==> src/rtl/coffee_pkg.sv <==
// Shared front-panel definitions for the coffee maker.
// Holds button indices, offer-FSM states and a priority helper.
package coffee_pkg;

  localparam int NUM_BTN_DEF = 5;

  localparam int BTN_START  = 0;
  localparam int BTN_SIZE_S = 1;
  localparam int BTN_SIZE_L = 2;
  localparam int BTN_SUGAR  = 3;
  localparam int BTN_CANCEL = 4;

  typedef enum logic {
    OFR_IDLE  = 1'b0,
    OFR_OFFER = 1'b1
  } ofr_state_e;

  function automatic logic [2:0] lowest_idx(input logic [7:0] v);
    lowest_idx = '0;
    for (int i = 7; i >= 0; i--) begin
      if (v[i]) lowest_idx = 3'(i);
    end
  endfunction

endpackage

==> src/rtl/button_event_scheduler_debounce_chan.sv <==
// One button channel: 2-flop synchronizer plus tick-driven
// stability counter producing the debounced level.
module debounce_chan
  import coffee_pkg::*;
#(
  parameter int STABLE_TICKS = 10
) (
  input  logic clk,
  input  logic rst_n,
  input  logic raw,
  input  logic tick,
  output logic level,
  output logic rise
);

  localparam int CW = $clog2(STABLE_TICKS + 1);

  logic          s1_q, s2_q;
  logic          level_q, level_d;
  logic [CW-1:0] cnt_q, cnt_d;
  logic          flip;

  always_comb begin
    cnt_d   = cnt_q;
    level_d = level_q;
    flip    = 1'b0;
    if (tick) begin
      if (s2_q != level_q) begin
        if (cnt_q == CW'(STABLE_TICKS - 1)) begin
          flip    = 1'b1;
          level_d = s2_q;
          cnt_d   = '0;
        end else begin
          cnt_d = cnt_q + 1'b1;
        end
      end else begin
        cnt_d = '0;
      end
    end
  end

  // rise fires on the same edge that level goes 0->1
  assign rise  = flip & s2_q;
  assign level = level_q;

  always_ff @(posedge clk or negedge rst_n) begin
    if (!rst_n) begin
      s1_q    <= 1'b0;
      s2_q    <= 1'b0;
      cnt_q   <= '0;
      level_q <= 1'b0;
    end else begin
      s1_q    <= raw;
      s2_q    <= s1_q;
      cnt_q   <= cnt_d;
      level_q <= level_d;
    end
  end

endmodule

==> src/rtl/button_event_scheduler.sv <==
// Debounces front-panel buttons and offers press events
// to the consumer one at a time, lowest index first.
module button_event_scheduler
  import coffee_pkg::*;
#(
  parameter int NUM_BTN      = NUM_BTN_DEF,
  parameter int TICK_DIV     = 50000,
  parameter int STABLE_TICKS = 10
) (
  input  logic               clk,
  input  logic               rst_n,
  input  logic [NUM_BTN-1:0] btn_raw,
  input  logic               evt_ready,
  input  logic               ovr_clr,
  output logic               evt_valid,
  output logic [2:0]         evt_id,
  output logic [NUM_BTN-1:0] btn_level,
  output logic               overrun
);

  localparam int DW = $clog2(TICK_DIV);

  logic [DW-1:0]      div_q, div_d;
  logic               tick;
  logic [NUM_BTN-1:0] rise;

  ofr_state_e         state_q, state_d;
  logic [2:0]         evt_id_q, evt_id_d;
  logic [NUM_BTN-1:0] pending_q, pending_d;
  logic               overrun_q, overrun_d;

  logic [7:0]         pend8;
  logic [7:0]         clr8;
  logic               accept;
  logic               load_en;
  logic               merge;

  assign tick = (div_q == DW'(TICK_DIV - 1));

  always_comb begin
    div_d = tick ? '0 : div_q + 1'b1;
  end

  for (genvar i = 0; i < NUM_BTN; i++) begin : g_chan
    debounce_chan #(
      .STABLE_TICKS(STABLE_TICKS)
    ) u_chan (
      .clk  (clk),
      .rst_n(rst_n),
      .raw  (btn_raw[i]),
      .tick (tick),
      .level(btn_level[i]),
      .rise (rise[i])
    );
  end

  always_comb begin
    pend8              = '0;
    pend8[NUM_BTN-1:0] = pending_q;
    clr8               = '0;
    accept             = (state_q == OFR_OFFER) & evt_ready;
    load_en            = (state_q == OFR_IDLE) | accept;
    state_d            = state_q;
    evt_id_d           = evt_id_q;
    pending_d          = pending_q;
    if (load_en) begin
      if (|pending_q) begin
        state_d   = OFR_OFFER;
        evt_id_d  = lowest_idx(pend8);
        clr8      = 8'b1 << evt_id_d;
        pending_d = pending_q & ~clr8[NUM_BTN-1:0];
      end else begin
        state_d = OFR_IDLE;
      end
    end
    // new presses override the clear of a bit being loaded
    pending_d = pending_d | rise;
    merge     = |(rise & pending_q);
    overrun_d = merge | (overrun_q & ~ovr_clr);
  end

  always_ff @(posedge clk or negedge rst_n) begin
    if (!rst_n) begin
      div_q     <= '0;
      state_q   <= OFR_IDLE;
      evt_id_q  <= '0;
      pending_q <= '0;
      overrun_q <= 1'b0;
    end else begin
      div_q     <= div_d;
      state_q   <= state_d;
      evt_id_q  <= evt_id_d;
      pending_q <= pending_d;
      overrun_q <= overrun_d;
    end
  end

  assign evt_valid = (state_q == OFR_OFFER);
  assign evt_id    = evt_id_q;
  assign overrun   = overrun_q;

endmodule

==> config.mk <==
export PLATFORM = asap7
export DESIGN_NAME = button_event_scheduler
export DESIGN_NICKNAME = d
export VERILOG_FILES = /design/src/rtl/coffee_pkg.sv /design/src/rtl/button_event_scheduler_debounce_chan.sv /design/src/rtl/button_event_scheduler.sv
export SDC_FILE = /design/constraint.sdc
export NUM_CORES = 1
export LEC_CHECK = 0
export ABC_AREA = 1
export BUFFER_PORTS_ARGS = -buffer_cell BUFx2_ASAP7_75t_R
export CAP_MARGIN = 20
export CORE_MARGIN = 2.5
export CORE_UTILIZATION = 51
export CORNER = BC
export DETAILED_ROUTE_END_ITERATION = 12
export GPL_TIMING_DRIVEN = 0
export PLACE_DENSITY_LB_ADDON = 0.25
export SLEW_MARGIN = 20
export SYNTH_ARGS = -nofsm -noshare
export SYNTH_HDL_FRONTEND = slang
export SYNTH_SLANG_ARGS = --single-unit
==> constraint.sdc <==
# times in ps, capacitances in fF
create_clock -name clk -period 200 [get_ports clk]
set_input_delay 40 -clock clk [delete_from_list [all_inputs] [get_ports clk]]
set_output_delay 40 -clock clk [all_outputs]
set_load 10 [all_outputs]
==> asap7_excerpts/config.mk <==
# Excerpt of asap7/config.mk
# The design's config.mk overrides what is set with ?=.
export DONT_USE_CELLS          = *x1p*_ASAP7* *xp*_ASAP7*
export DONT_USE_CELLS          += SDF* ICG*
export IO_PLACER_H             ?= M4
export IO_PLACER_V             ?= M5
export MIN_ROUTING_LAYER       ?= M2
export MIN_CLK_ROUTING_LAYER   ?= M4
export MAX_ROUTING_LAYER       ?= M7
==> asap7_excerpts/tech.lef <==
# Excerpt of asap7/lef/asap7_tech_1x_201209.lef
LAYER M1
  TYPE ROUTING ;
  DIRECTION VERTICAL ;
  PITCH 0.036 ;
  WIDTH 0.018 ;
END M1
LAYER M2
  TYPE ROUTING ;
  DIRECTION HORIZONTAL ;
  WIDTH 0.018 ;
  PITCH 0.045 0.036 ;
END M2
LAYER M3
  TYPE ROUTING ;
  DIRECTION VERTICAL ;
  PITCH 0.036 ;
  WIDTH 0.018 ;
END M3
LAYER M4
  TYPE ROUTING ;
  DIRECTION HORIZONTAL ;
  PITCH 0.048 ;
  WIDTH 0.024 ;
END M4
LAYER M5
  TYPE ROUTING ;
  DIRECTION VERTICAL ;
  PITCH 0.048 ;
  WIDTH 0.024 ;
END M5
LAYER M6
  TYPE ROUTING ;
  DIRECTION HORIZONTAL ;
  PITCH 0.064 ;
  WIDTH 0.032 ;
END M6
LAYER M7
  TYPE ROUTING ;
  DIRECTION VERTICAL ;
  PITCH 0.064 ;
  WIDTH 0.032 ;
  TYPE ROUTING ;
  DIRECTION VERTICAL ;
END M7
# Excerpt of asap7/lef/asap7sc7p5t_28_R_1x_220121a.lef
SITE asap7sc7p5t
  CLASS CORE ;
  SIZE 0.054 BY 0.270 ;
END asap7sc7p5t
==> asap7_excerpts/setRC.tcl <==
# Excerpt of asap7/setRC.tcl
# Resistance in kohm and capacitance in fF, per um of wire. Final timing uses extracted values instead.
set_layer_rc -layer M2 -resistance 4.62311E-02 -capacitance 1.84542E-01
set_layer_rc -layer M3 -resistance 3.63251E-02 -capacitance 1.53955E-01
set_layer_rc -layer M4 -resistance 2.03083E-02 -capacitance 1.89434E-01
set_layer_rc -layer M5 -resistance 1.93005E-02 -capacitance 1.71593E-01
set_layer_rc -layer M6 -resistance 1.18619E-02 -capacitance 1.76146E-01
set_layer_rc -layer M7 -resistance 1.25311E-02 -capacitance 1.47030E-01
set_wire_rc -signal -resistance 3.23151E-02 -capacitance 1.73323E-01
set_wire_rc -clock -resistance 5.13971E-02 -capacitance 1.44549E-01
==> asap7_excerpts/cells.lib <==
/* Parts of the Liberty data used for synthesis and timing (excerpt, values as in the source). It
   holds, for a selection of cell families, the type with the most total area after synthesis of run
   1. It also covers part of the worst setup path after layout of run 1. Some of that path's arcs
   have their delay table, in full. Where several tables fit an arc's edges, the slowest sets its
   delay; tables that set no delay on this path are left out. Units and nominal conditions, the same
   in each file, are given once. Other cells, attributes and tables are omitted. */
/* asap7/lib/NLDM/asap7sc7p5t_AO_RVT_FF_nldm_211120.lib.gz */
library (asap7sc7p5t_AO_RVT_FF_nldm_211120) {
  delay_model : table_lookup;
  capacitive_load_unit (1,ff);
  leakage_power_unit : "1pW";
  time_unit : "1ps";
  voltage_unit : "1V";
  input_threshold_pct_fall : 50;
  input_threshold_pct_rise : 50;
  nom_temperature : 0;
  nom_voltage : 0.77;
  output_threshold_pct_fall : 50;
  output_threshold_pct_rise : 50;
  slew_lower_threshold_pct_fall : 10;
  slew_lower_threshold_pct_rise : 10;
  slew_upper_threshold_pct_fall : 90;
  slew_upper_threshold_pct_rise : 90;
  operating_conditions (PVT_0P77V_0C) {
    process : 1;
    temperature : 0;
    voltage : 0.77;
  }
  cell (AO21x1_ASAP7_75t_R) {
    area : 0.08748;
    leakage_power () {
      value : 82.0151;
    }
    pin (Y) {
      direction : output;
      function : "(A1 * A2) + (B)";
    }
    pin (A1) {
      direction : input;
      capacitance : 0.620008;
    }
    pin (A2) {
      direction : input;
      capacitance : 0.634173;
    }
    pin (B) {
      direction : input;
      capacitance : 0.634463;
    }
  }
}
/* asap7/lib/NLDM/asap7sc7p5t_INVBUF_RVT_FF_nldm_220122.lib.gz */
library (asap7sc7p5t_INVBUF_RVT_FF_nldm_211120) {
  cell (INVx1_ASAP7_75t_R) {
    area : 0.04374;
    leakage_power () {
      value : 32.6162;
    }
    pin (Y) {
      direction : output;
      function : "!A";
    }
    pin (A) {
      direction : input;
      capacitance : 0.683716;
    }
  }
}
/* asap7/lib/NLDM/asap7sc7p5t_SIMPLE_RVT_FF_nldm_211120.lib.gz */
library (asap7sc7p5t_SIMPLE_RVT_FF_nldm_250407) {
  lu_table_template (delay_template_7x7) {
    variable_1 : input_net_transition;
    variable_2 : total_output_net_capacitance;
  }
  cell (NOR2x1_ASAP7_75t_R) {
    area : 0.08748;
    cell_leakage_power : 45.8729;
    leakage_power () {
      value : 45.8729;
    }
    pin (Y) {
      direction : output;
      function : "(!A * !B)";
    }
    pin (A) {
      direction : input;
      capacitance : 1.08944;
    }
    pin (B) {
      direction : input;
      capacitance : 1.10419;
    }
  }
  cell (NOR2x2_ASAP7_75t_R) {
    area : 0.1458;
    pin (Y) {
      direction : output;
      function : "(!A * !B)";
      timing () {
        related_pin : "B";
        timing_sense : negative_unate;
        timing_type : combinational;
        cell_rise (delay_template_7x7) {
          index_1 ("5, 10, 20, 40, 80, 160, 320");
          index_2 ("1.44, 2.88, 5.76, 11.52, 23.04, 46.08, 92.16");
          values ( \
            "6.09016, 8.06951, 11.8775, 19.3542, 34.1921, 63.8194, 123.039", \
            "7.48035, 9.57951, 13.4041, 20.9057, 35.7729, 65.4195, 124.63", \
            "9.25752, 12.0381, 16.54, 24.08, 38.9748, 68.6449, 127.871", \
            "11.6423, 15.2468, 21.14, 30.3126, 45.4381, 75.0007, 134.34", \
            "14.76, 19.5049, 27.2185, 39.2934, 57.8292, 88.1072, 147.358", \
            "18.9692, 25.131, 35.1373, 51.0353, 75.4672, 112.901, 173.518", \
            "24.5708, 32.5985, 45.5831, 66.4232, 98.5469, 147.987, 223.113" \
          );
        }
      }
    }
    pin (A) {
      direction : input;
      capacitance : 2.10831;
    }
    pin (B) {
      direction : input;
      capacitance : 2.22658;
    }
  }
  cell (XOR2x2_ASAP7_75t_R) {
    area : 0.16038;
    cell_leakage_power : 157.72;
    leakage_power () {
      value : 157.72;
    }
    pin (Y) {
      direction : output;
      function : "(A * !B) + (!A * B)";
      timing () {
        related_pin : "A";
        timing_sense : positive_unate;
        timing_type : combinational;
        when : "!B";
        cell_fall (delay_template_7x7) {
          index_1 ("5, 10, 20, 40, 80, 160, 320");
          index_2 ("1.44, 2.88, 5.76, 11.52, 23.04, 46.08, 92.16");
          values ( \
            "18.7489, 21.3266, 25.5636, 32.9249, 46.6309, 73.4954, 126.992", \
            "20.2846, 22.86, 27.0952, 34.4645, 48.1726, 75.0396, 128.57", \
            "23.4707, 26.0325, 30.2648, 37.6291, 51.3328, 78.2185, 131.709", \
            "28.8609, 31.5017, 35.8033, 43.1942, 56.9436, 83.8125, 137.337", \
            "36.4853, 39.239, 43.6695, 51.2201, 65.0607, 91.9903, 145.508", \
            "47.3014, 50.3441, 55.0196, 62.7482, 76.6215, 103.519, 157.153", \
            "63.3813, 66.7317, 71.8856, 79.9796, 93.9777, 120.892, 174.429" \
          );
        }
      }
    }
    pin (A) {
      direction : input;
      capacitance : 0.995826;
    }
    pin (B) {
      direction : input;
      capacitance : 1.08174;
    }
  }
}
/* asap7/lib/NLDM/asap7sc7p5t_SEQ_RVT_FF_nldm_220123.lib */
library (asap7sc7p5t_SEQ_RVT_FF_nldm_220123) {
  cell (DFFASRHQNx1_ASAP7_75t_R) {
    area : 0.37908;
    leakage_power () {
      value : 190.671;
    }
    pin (QN) {
      direction : output;
      function : "IQN";
    }
    pin (CLK) {
      direction : input;
      capacitance : 0.503152;
    }
    pin (D) {
      direction : input;
      capacitance : 0.623429;
    }
    pin (RESETN) {
      direction : input;
      capacitance : 0.802909;
    }
    pin (SETN) {
      direction : input;
      capacitance : 1.16446;
    }
    ff (IQN,IQNN) {
      clear : "!SETN";
      clocked_on : "CLK";
      next_state : "!D";
      preset : "!RESETN";
    }
  }
}
# The excerpt's cells in the synthesized netlist of run 1
[synth_cells_by_type]
columns = ["lib_cell", "count", "total_area_um2"]
rows = [
  ["DFFASRHQNx1", 61, 23.124],
  ["NOR2x1", 40, 3.499],
  ["XOR2x2", 15, 2.406],
  ["INVx1", 51, 2.231],
  ["AO21x1", 21, 1.837],
  ["NOR2x2", 7, 1.021],
  ["other types (23)", 124, 14.420],
  ["all cells", 319, 48.537],
]

# Worst setup path after layout of run 1, arc by arc
# Loads are pin plus wire capacitance. Wire resistance can move a delay away from a plain table lookup.
[layout_path_start]
path_kind = "reg-to-reg"
launch_clock_arrival_ps = 44.8
[layout_arcs]
columns = ["lib_cell", "pins", "edge_in_out", "wire_delay_in_ps", "input_slew_ps", "load_fF", "arc_delay_ps"]
rows = [
  ["DFFASRHQNx1", "CLK->QN", "rise->rise", 0.0, 22.5, 3.57, 53.1],
  ["NOR3x2", "C->Y", "rise->fall", 0.5, 32.2, 4.36, 21.1],
  ["NAND2x2", "A->Y", "fall->rise", 0.5, 24.0, 3.09, 15.9],
  ["NOR2x2", "B->Y", "rise->fall", 0.3, 17.7, 2.88, 10.9],
  ["BUFx6f", "A->Y", "fall->fall", 0.3, 19.8, 3.81, 16.8],
  ["NAND2x2", "B->Y", "fall->rise", 0.3, 7.2, 2.13, 8.0],
  ["BUFx6f", "A->Y", "rise->rise", 0.1, 12.6, 12.05, 17.6],
  ["NOR2x2", "B->Y", "rise->fall", 1.7, 17.2, 2.06, 9.4],
  ["XOR2x2", "A->Y", "fall->fall", 0.2, 16.7, 2.47, 24.1],
  ["NOR2x2", "B->Y", "fall->rise", 0.3, 11.8, 0.71, 6.7],
]
[layout_capture]
arrival_ps = 232.6
required_time_ps = 232.6
path_slack_ps = 0.0

==> impl_results.md, run 1 <==
- CTS max path bufs: 2
- DIE AREA: approximately 220 um^2
- Slew headroom: 0.384
- First-pass GRT wire length: ~1300 um
- Final period util: 1.00
- H-tree Lvls: 3
- Total vias in the final route: around 3k
- Reg2reg start: div_q[2]
- Status: completed
- Top post-synthesis cells by area: DFFASRHQNx1, NOR2x1, XOR2x2
- Top-count cell post-synth: DFFASRHQNx1
- Placed insts: between 400 and 500
- Max VDD drop: ~0.0055 V
- Fin nets: between 400 and 500
- Unique masters post-synth: 29
- GR Util M2: 0.100
- Final Wtd Congestion: 0.525
- Utilization after layout: 0.643
- Worst Tran Pin Value: ~200 ps
- Count of pins over their slew limit: 0
- Share of cells above drive strength 1: 0.302
- DR pass1 iterations: 3
- Unrepaired setup endpoints after global routing: true
- Diode count: 0
- Worst Setup SP: div_q[2]
- Crit path DAT: roughly 230 ps
- Worst skew pair latency: about 45 ps
- Die height: 14.8 um
- PnR Total Power: ~730 uW
- CTS tree: done
- Asr flop ratio synth: 1.00
- Final antenna-violating net count: 0
- Ys Warns: 1
- Synth Flop Type: DFFASRHQNx1
- M3 usage: 0.0915
- Total global routing track utilization: 0.0463
- Commonest cells post-synth: DFFASRHQNx1, INVx1, NOR2x1
- Post-synthesis sequential area ratio: 0.476
- Port bufs: 18
- DR WL/cell: about 1.5 um
- Crit path to: g_chan[1].u_chan.cnt_q[1]
- GRT busiest layer: M2
- Post-route insts no fill: 511
- Static Leak: 0.0291 uW
- R2r worst-path depth: 9
- MaxCap Viol Count: 0
- Die width: ~15 um
- Netlist Area Pre-Place: between 40 and 50 um^2
- Setup TNS: 0 ps
- Kind of critical path: register to register
- Final setup viols: 0
- Clock sinks: slightly above 60
- Core Footprint: 91.3 um^2
- Total wire length: 785 um
- Fin crit period: approximately 200 ps
- Fmax: around 5000 MHz
- Post-Syn Instances: ~320
- Flip-flop and latch count after synthesis: 61
- FILL cells: approximately 490
- PwrDens: 12400 nW/um^2
- Crit path max fanout: 8
- Vias in the first global route: 2820
- Io pins: 19
- Vias per cell: ~6
- Cell Rows: 35
- CTS Root Cell: BUFx2
- Top-area cell type share of the netlist area: 0.476
- Clock-pin slew on the worst setup and hold paths: 23 ps
- Reg2reg setup slack: between 0.04 and 0.05 ps
- Startpoint Class: register
- Reg2Reg Capture Point: g_chan[1].u_chan.cnt_q[1]
- Drt initial violations: 76
- CTS Buf Count: 9
- Worst hold path type: input pin to register
- DRC: 0
- CP Data Required Time: 233 ps
- DP HPWL: roughly 560 um
- CP Capture Type: register
- Largest net degree at the start of global routing: 62
- Total grt overflow: 0
- Starting Density: 0.531
- Final count of hold timing violations: 0
- Syn-to-layout area delta: 20.9%
- Synth Area per Inst: about 0.15 um^2
- M4 usage: 0.0134
- Worst Skew: between 3 and 4 ps
- Synth area leader: DFFASRHQNx1
==> flip-flops by register name (all words and copies together), names as in the netlist <==
signal	count
g_chan.u_chan.cnt_q	20
div_q	16
g_chan.u_chan.level	5
g_chan.u_chan.s1_q	5
g_chan.u_chan.s2_q	5
pending_q	5
evt_id	3
evt_valid	1
overrun	1
==> worst min path at each step <==
stage / from / endpoint / slack [ps] / cells past startpoint
finish: btn_raw[0] / g_chan[0].u_chan.s1_q / 4 / 2
global route: btn_raw[0] / g_chan[0].u_chan.s1_q / 0.5 / 2
CTS: btn_raw[3] / g_chan[3].u_chan.s1_q / 1 / 2
detailed placement: g_chan[1].u_chan.s1_q / g_chan[1].u_chan.s2_q / 31 / 1
global placement: g_chan[2].u_chan.s1_q / g_chan[2].u_chan.s2_q / 31 / 1
floorplan: rst_n / div_q[0] / 23 / 0
==> layout by cell type, fill, tap and decap left out, drive strengths merged, types with 14 or more instances in the layout <==
master / n
XOR2: 15
NOR2: 47
AO21: 21
AND2: 14
NAND2: 16
BUF: 70
TIEHI: 61
DFFASRHQN: 61
INV: 54
==> through the flow <==
stage | hold slack (ps) | setup slack (ps) | instance area, um^2
floorplan | 23.1 | -10.1 | 51.2
global placement | 31.0 | -26.3 | 54.5
detailed placement | 31.4 | -28.1 | 54.5
CTS | 0.983 | 1.43 | 57.5
global route | 0.460 | -5.20 | 58.7
finish | 3.62 | 0.0435 | 58.7
==> power by group <==
part / switching (uW) / leakage (uW) / internal [uW]
registers: 4.84 / 0.00640 / 296
logic: 67.5 / 0.0215 / 23.1
clock network: 170 / 0.00120 / 167
==> layer usage <==
layer  routed length (um)  up-vias
M1                      -     1198
M3                    398      114
M7                      0        -
M6                      0        0
M2                    302     1677
M5                     32        0
M4                     52       24
==> what timing repair did <==
action                                 in CTS  in global routing
hold buffers                                5                  4
pin swaps                                   4                  6
gates cloned                                0                  0
setup endpoints to repair                  31                 14
endpoints found under the hold margin       5                  4
gates resized for setup                     1                  3
setup buffers                              10                  9
==> area by class of cell <==
cell class | instances | area [um^2] | share of cell area
repair buffers | 46 | 3.75 | 0.0638
flip-flops and latches | 61 | 23.1 | 0.394
clock inverters | 2 | 0.160 | 0.00273
multi-input cells | 195 | 22.3 | 0.380
clock buffers | 14 | 1.44 | 0.0246
plain buffers | 10 | 0.904 | 0.0154
inverters | 52 | 2.32 | 0.0395
well taps | 70 | 2.04 | 0.0348
tie cells | 61 | 2.67 | 0.0455
==> worst max-delay path: stages, from the launching register on <==
cell	delay [ps]
DFFASRHQNx1	53
NOR3x2	21
NAND2x2	16
NOR2x2	11
BUFx6f	17
NAND2x2	8
BUFx6f	18
NOR2x2	9
XOR2x2	24
NOR2x2	7
==> kinds of logic (layout without fill, tap and decap cells) <==
| logic type | Yosys count | after routing | share of synthesized area |
|---|---|---|---|
| AOI/OAI and AO/OA | 55 | 55 | 0.124 |
| and+or+nand+nor | 120 | 120 | 0.267 |
| xor gates and xnor gates | 20 | 20 | 0.0661 |
| buffers and inverters | 62 | 124 | 0.0658 |
| other | 1 | 61 | 0.000901 |
| DFF | 61 | 61 | 0.476 |
Note: power is estimated with default switching activity, not from simulation.
==> inputs of run 2 (changes only) <==
--- a/config.mk
+++ b/config.mk
@@ -5,9 +5,7 @@
 export SDC_FILE = /design/constraint.sdc
 export NUM_CORES = 1
 export LEC_CHECK = 0
-export ABC_AREA = 1
 export BUFFER_PORTS_ARGS = -buffer_cell BUFx2_ASAP7_75t_R
-export CAP_MARGIN = 20
 export CORE_MARGIN = 2.5
 export CORE_UTILIZATION = 51
 export CORNER = BC
==> run 2 against run 1 <==
Effect of this change: the run now ends with setup timing unresolved; power decreased by 8.9%; fmax down 11%; cell count is 2.5% higher; clock skew rose by 1.0 ps; critical path type unchanged; largest power group unchanged; non-clock buffer count up 25.
==> impl_results.md, run 2 <==
- Cell Rows: 34 (-2.9%)
- Reg with most FFs: g_chan.u_chan.cnt_q
- Fin nets: 460 (+3.4%)
- Port bufs: 18 (unchanged)
- Flip-flop and latch count after synthesis: 61 (unchanged)
- Family with the most delay on the worst path: simple AND/OR/NAND/NOR gates
- Final setup viols: 35 (+35)
- FILL cells: 429 (-13%)
- Total grt overflow: 0 (unchanged)
- Worst hold path type: input pin to register
- CTS Root Cell: BUFx2
- Final Wtd Congestion: 0.537 (+2.3%)
- Post-synthesis sequential area ratio: 0.511 (+0.0347)
- Unique masters post-synth: 30 (+3.4%)
- CP max stage cell: DFFASRHQNx1
- Final period util: 1.12 (+0.121)
- Fmax: 4460 MHz (-11%)
- Crit path max fanout: 8 (unchanged)
- Placed cell areas: 51.4 um^2 (-5.8%)
- Io pins: 19 (unchanged)
- Kind of critical path: register to register
- Post-Syn Instances: 310 (-2.8%)
- Worst-path cell chain: OR4x1 -> BUFx6f -> BUFx6f -> OR2x2 -> OR3x1 -> BUFx6f -> OR4x1 -> AOI21x1 -> AO21x1
- CP dominant cell by count: BUFx6f
- WP depth: 9 (unchanged)
- Register Area: 23.1 um^2 (unchanged)
- Synth area leader: DFFASRHQNx1
- Startpoint Class: register
- Worst path bufs/invs: 3 (+1)
- CP Data Required Time: 234 ps (about the same)
- H-tree Lvls: 3 (unchanged)
- Top-area cell type share of the netlist area: 0.511 (+0.0347)
- Total wire length: 844 um (+7.5%)
- Worst Tran Pin Value: 205 ps (+7.95 ps)
- DR pass1 iterations: 2 (-1)
- Asr flop ratio synth: 1.00 (unchanged)
- CP Capture Type: register
- Final antenna-violating net count: 0 (unchanged)
- Max reg flops: 20 (unchanged)
- Vias in the first global route: 2928 (+3.8%)
- Die height: 14.4 um (-2.3%)
- Hold Crit Depth: 3 (+1)
- Worst setup margin: -24.1 ps (-24.1 ps)
- Total global routing track utilization: 0.0491 (+0.00284)
- Die width: 14.4 um (-2.3%)
- Top post-synthesis cells by area: DFFASRHQNx1, AO21x1, INVx1
- Vias per cell: 6.40 (+8.5%)
- Top-count cell post-synth: DFFASRHQNx1
- Core Footprint: 85.8 um^2 (-6.1%)
- CTS max path bufs: 2 (unchanged)
- Total vias in the final route: 3352 (+11%)
- First-pass GRT wire length: 1350 um (+4.0%)
- Multi-input gate area: 19.0 um^2 (-15%)
- Synth Flop Type: DFFASRHQNx1
- Unrepaired setup endpoints after global routing: true
- Clock-pin slew on the worst setup and hold paths: 25 ps (+3 ps)
- Worst skew pair latency: 46 ps (about the same)
- Final count of hold timing violations: 0 (unchanged)
- Count of pins over their slew limit: 0 (unchanged)
- Crit-path max cell delay: 45 ps (-8 ps)
- DIE AREA: 208 um^2 (-4.5%)
- Commonest cells post-synth: DFFASRHQNx1, INVx1, AO21x1
- Failing checks: setup timing
- Slew headroom: 0.359 (-0.0249)
- Status: finished with violations
- CTS tree: done
- Diode count: 0 (unchanged)
- R2r worst-path depth: 9 (unchanged)
- Utilization after layout: 0.679 (+0.0366)
- Crit path DAT: 258 ps (+25 ps)
- Post-route cell area: 58.2 um^2 (-0.77%)
- DP HPWL: 546 um (-2.2%)
- Starting Density: 0.528 (-0.00382)
- Commonest cells after routing, fill and taps aside: DFFASRHQNx1, TIEHIx1, INVx1
- Clock sinks: 61 (unchanged)
- Share of cells above drive strength 1: 0.311 (+0.00982)
- Netlist Area Pre-Place: 45.2 um^2 (-6.8%)
- Worst Skew: 4.65 ps (+1.02 ps)
- Static Leak: 0.0339 uW (+17%)
- Max VDD drop: 0.00439 V (-20%)
- DRC: 0 (unchanged)
- Synth Area per Inst: 0.146 um^2 (-4.1%)
- MaxCap Viol Count: 0 (unchanged)
- DR WL/cell: 1.61 um (+4.8%)
- Largest net degree at the start of global routing: 62 (unchanged)
- Fin crit period: 224 ps (+24.1 ps)
- Syn-to-layout area delta: 28.7%
- Drt initial violations: 49 (-36%)
- Setup TNS: -488 ps (-488 ps)
- Ys Warns: 1 (unchanged)
- CTS Buf Count: 9 (unchanged)
- Biggest regs: g_chan.u_chan.cnt_q: 20 flops, div_q: 16 flops
- PwrDens: 11400 nW/um^2 (-8.2%)
## run 2: cells by family after synthesis
kind of cell | after synthesis | synth area share
other cells | 1 | 0.000967
flops | 61 | 0.511
buf+inv | 66 | 0.0748
xor+xnor | 13 | 0.0461
compound gates | 69 | 0.159
simple gates | 100 | 0.208
## run 2: metal layers
| metal | vias to the layer above | GRT usage | wire, um |
|---|---|---|---|
| M1 | 1277 | - | - |
| M2 | 1861 | 0.108 | 311 |
| M3 | 190 | 0.0989 | 435 |
| M4 | 24 | 0.0147 | 74 |
| M5 | 0 | 0.0174 | 23 |
| M6 | 0 | 0 | 0 |
| M7 | - | 0 | 0 |
## run 2: repair_timing
item,CTS,global route
setup buffers,31,9
hold buffers,5,5
endpoints found under the hold margin,5,5
gates cloned,3,0
resized for setup,16,3
pin swaps,16,9
setup endpoints to repair,37,37
## run 2: through the flow
stage | setup slack, ps | instances | hold WS [ps] | power (uW)
after floorplan | -31.0 | 370 | 23.1 | 318
after CTS | -25.7 | 511 | 0.765 | 665
after global routing | -29.7 | 524 | 10.3 | 689
after global placement | -42.7 | 456 | 30.9 | 333
after detailed placement | -43.0 | 456 | 31.2 | 333
final | -24.1 | 524 | 13.5 | 664
## run 2: path summary, 6_finish.rpt
kind,start,end,slack [ps]
worst max-delay path,div_q[3],g_chan[1].u_chan.cnt_q[2],-24
worst min-delay path,btn_raw[0],g_chan[0].u_chan.s1_q,14
worst max register to register,div_q[3],g_chan[1].u_chan.cnt_q[2],-24
worst min register to register,g_chan[3].u_chan.s1_q,g_chan[3].u_chan.s2_q,31
max in group asynchronous,rst_n,div_q[8],127
min in group asynchronous,rst_n,evt_valid,29
## run 2: tightest hold or removal path: stages
cell and delay, ps:
BUFx2 10, BUFx2 12, BUFx2 12
## run 2: layout make-up
cell class | instances | share of cell area
plain buffers | 10 | 0.0208
flip-flops and latches | 61 | 0.397
multi-input cells | 182 | 0.326
tie cells | 61 | 0.0458
repair buffers | 71 | 0.107
well taps | 68 | 0.0340
inverters | 55 | 0.0416
clock buffers | 14 | 0.0248
clock inverters | 2 | 0.00275
## run 2: power by group
part	leakage [uW]	total [uW]	switching (uW)	internal [uW]
Combinational	0.0263	42.8	31.5	11.3
Clock	0.00120	336	168	167
Sequential	0.00642	286	3.26	282
==> inputs of run 3 (changes only) <==
--- a/config.mk
+++ b/config.mk
@@ -12,6 +12,8 @@
 export DETAILED_ROUTE_END_ITERATION = 12
 export GPL_TIMING_DRIVEN = 0
 export PLACE_DENSITY_LB_ADDON = 0.25
+export SETUP_SLACK_MARGIN = 40.0
+export SKIP_CTS_REPAIR_TIMING = 1
 export SLEW_MARGIN = 20
 export SYNTH_ARGS = -nofsm -noshare
 export SYNTH_HDL_FRONTEND = slang
==> run 3 against run 2 <==
Effect of this change: clock power shrank 12%; critical endpoint is now overrun; largest power group unchanged; die area is the same; register-to-register slack lost 21 ps; flip-flop and latch count is the same; cell count shrank 1.9%; the run still ends with setup timing unresolved.
==> impl_results.md, run 3 (synthesis results as in run 2) <==
- Status: finished with violations
- Failing checks: setup timing
- Fmax: 4080 MHz (-8.7%)
- CTS max path bufs: 2 (unchanged)
- PnR Total Power: 629 uW (-5.2%)
- Clock-pin slew on the worst setup and hold paths: 24 ps (-2 ps)
- Multi-input gate area: 18.8 um^2 (-0.84%)
- CTS Root Cell: BUFx2
- DR WL/cell: 1.55 um (-3.7%)
- Worst skew pair latency: 45 ps (about the same)
- CTS tree: done
- Io pins: 19 (unchanged)
- Utilization after layout: 0.672 (-0.00731)
- Total vias in the final route: 3208 (-4.3%)
- Max reg flops: 20 (unchanged)
- CP dominant cell by count: BUFx6f
- PwrDens: 10900 nW/um^2 (-4.2%)
- Worst setup margin: -45.4 ps (-21.3 ps)
- Static Leak: 0.0330 uW (-2.7%)
- Final count of hold timing violations: 0 (unchanged)
- Final antenna-violating net count: 0 (unchanged)
- Startpoint Class: register
- Drt initial violations: 71 (+45%)
- Post-route insts no fill: 514 (-1.9%)
- Cell Rows: 34 (unchanged)
- H-tree Lvls: 3 (unchanged)
- Crit-path max cell delay: 55 ps (+10 ps)
- Final setup viols: 38 (+8.6%)
- Biggest regs: g_chan.u_chan.cnt_q: 20 flops, div_q: 16 flops
- Port bufs: 18 (unchanged)
- Register Area: 23.1 um^2 (unchanged)
- DRC: 0 (unchanged)
- Final period util: 1.23 (+0.106)
- Die height: 14.4 um (unchanged)
- FILL cells: 445 (+3.7%)
- Clock sinks: 61 (unchanged)
- Worst hold path type: input pin to register
- First-pass GRT wire length: 1230 um (-9.1%)
- Kind of critical path: register to register
- Starting Density: 0.528 (unchanged)
- Core Footprint: 85.8 um^2 (unchanged)
- Diode count: 0 (unchanged)
- Total grt overflow: 0 (unchanged)
- DP HPWL: 535 um (-1.9%)
- CTS Buf Count: 9 (unchanged)
- Crit path max fanout: 8 (unchanged)
- Share of cells above drive strength 1: 0.296 (-0.0154)
- DIE AREA: 208 um^2 (unchanged)
- Max VDD drop: 0.00337 V (-23%)
- Crit path DAT: 277 ps (+20 ps)
- Commonest cells after routing, fill and taps aside: DFFASRHQNx1, TIEHIx1, INVx1
- Unrepaired setup endpoints after global routing: true
- Fin crit period: 245 ps (+21.3 ps)
- Dpl ws: -46.7 ps (-3.70 ps)
- Worst path bufs/invs: 3 (unchanged)
- CP max stage cell: DFFASRHQNx1
- Family with the most delay on the worst path: simple AND/OR/NAND/NOR gates
- Vias per cell: 6.24 (-2.4%)
- Fin nets: 451 (-2.0%)
- Slew headroom: 0.335 (-0.0237)
- Syn-to-layout area delta: 27.4%
- Total global routing track utilization: 0.0440 (-0.00506)
- Setup TNS: -1214 ps (-726 ps)
- Worst-path cell chain: OR4x1 -> BUFx6f -> INVx2 -> AND4x2 -> BUFx6f -> AND4x1 -> AND3x1 -> AO221x2
- Placed insts: 456 (unchanged)
- Count of pins over their slew limit: 0 (unchanged)
- Worst Tran Pin Value: 213 ps (+7.57 ps)
- Final Wtd Congestion: 0.522 (-2.8%)
- Reg with most FFs: g_chan.u_chan.cnt_q
- CP Data Required Time: 232 ps (-2 ps)
- Largest net degree at the start of global routing: 62 (unchanged)
- Worst Skew: 3.76 ps (-0.895 ps)
- DR pass1 iterations: 4 (+2)
- CP Capture Type: register
- Total wire length: 797 um (-5.6%)
- Die width: 14.4 um (unchanged)
- Vias in the first global route: 2760 (-5.7%)
- MaxCap Viol Count: 0 (unchanged)
run 3: power by group:
| group | internal (uW) | switching [uW] |
|---|---|---|
| combinational | 14.5 | 32.3 |
| sequential | 282 | 2.97 |
| clock | 130 | 167 |
| total | 427 | 203 |
run 3: cell type report:
cell class / count / area share
tap: 68 / 0.0344
inverter: 55 / 0.0420
tie: 61 / 0.0463
sequential: 61 / 0.401
clock inverter: 3 / 0.00405
clock buffer: 12 / 0.0197
buffer: 11 / 0.0235
multi-input combinational: 182 / 0.327
timing repair buffer: 61 / 0.102
run 3: path summary, 6_finish.rpt:
kind                                        from                        end  slack (ps)  cells past startpoint
setup / recovery                        div_q[0]                    overrun         -45                      8
hold / removal                         evt_ready               pending_q[0]          13                      3
setup reg to reg                        div_q[0]                    overrun         -45                      8
hold reg to reg            g_chan[2].u_chan.s1_q      g_chan[2].u_chan.s2_q          31                      1
max in group asynchronous                  rst_n  g_chan[0].u_chan.cnt_q[0]         120                      1
min in group asynchronous                  rst_n                  evt_id[1]          27                      1
run 3: worst register-to-register path: stages, from the launching register on:
cell	delay, ps
DFFASRHQNx1	55
OR4x1	34
BUFx6f	18
INVx2	6
AND4x2	31
BUFx6f	17
AND4x1	28
AND3x1	22
AO221x2	21
run 3: stage by stage:
step                      area [um^2]  hold WS, ps
after floorplan                  48.1         23.1
after global placement           51.4         30.9
after detailed placement         51.4         31.2
after CTS                        52.7        -10.9
after global routing             57.6         10.7
final                            57.6         13.2
run 3: routing by layer:
layer  share of wire  vias to the layer above  wire [um]  GRT usage
M4             0.075                       21         60     0.0137
M5             0.031                        0         25     0.0207
M2              0.40                     1784        316     0.0987
M3              0.50                      145        395     0.0827
M7                 0                        -          0          0
M6                 0                        0          0          0
M1                 -                     1258          -          -
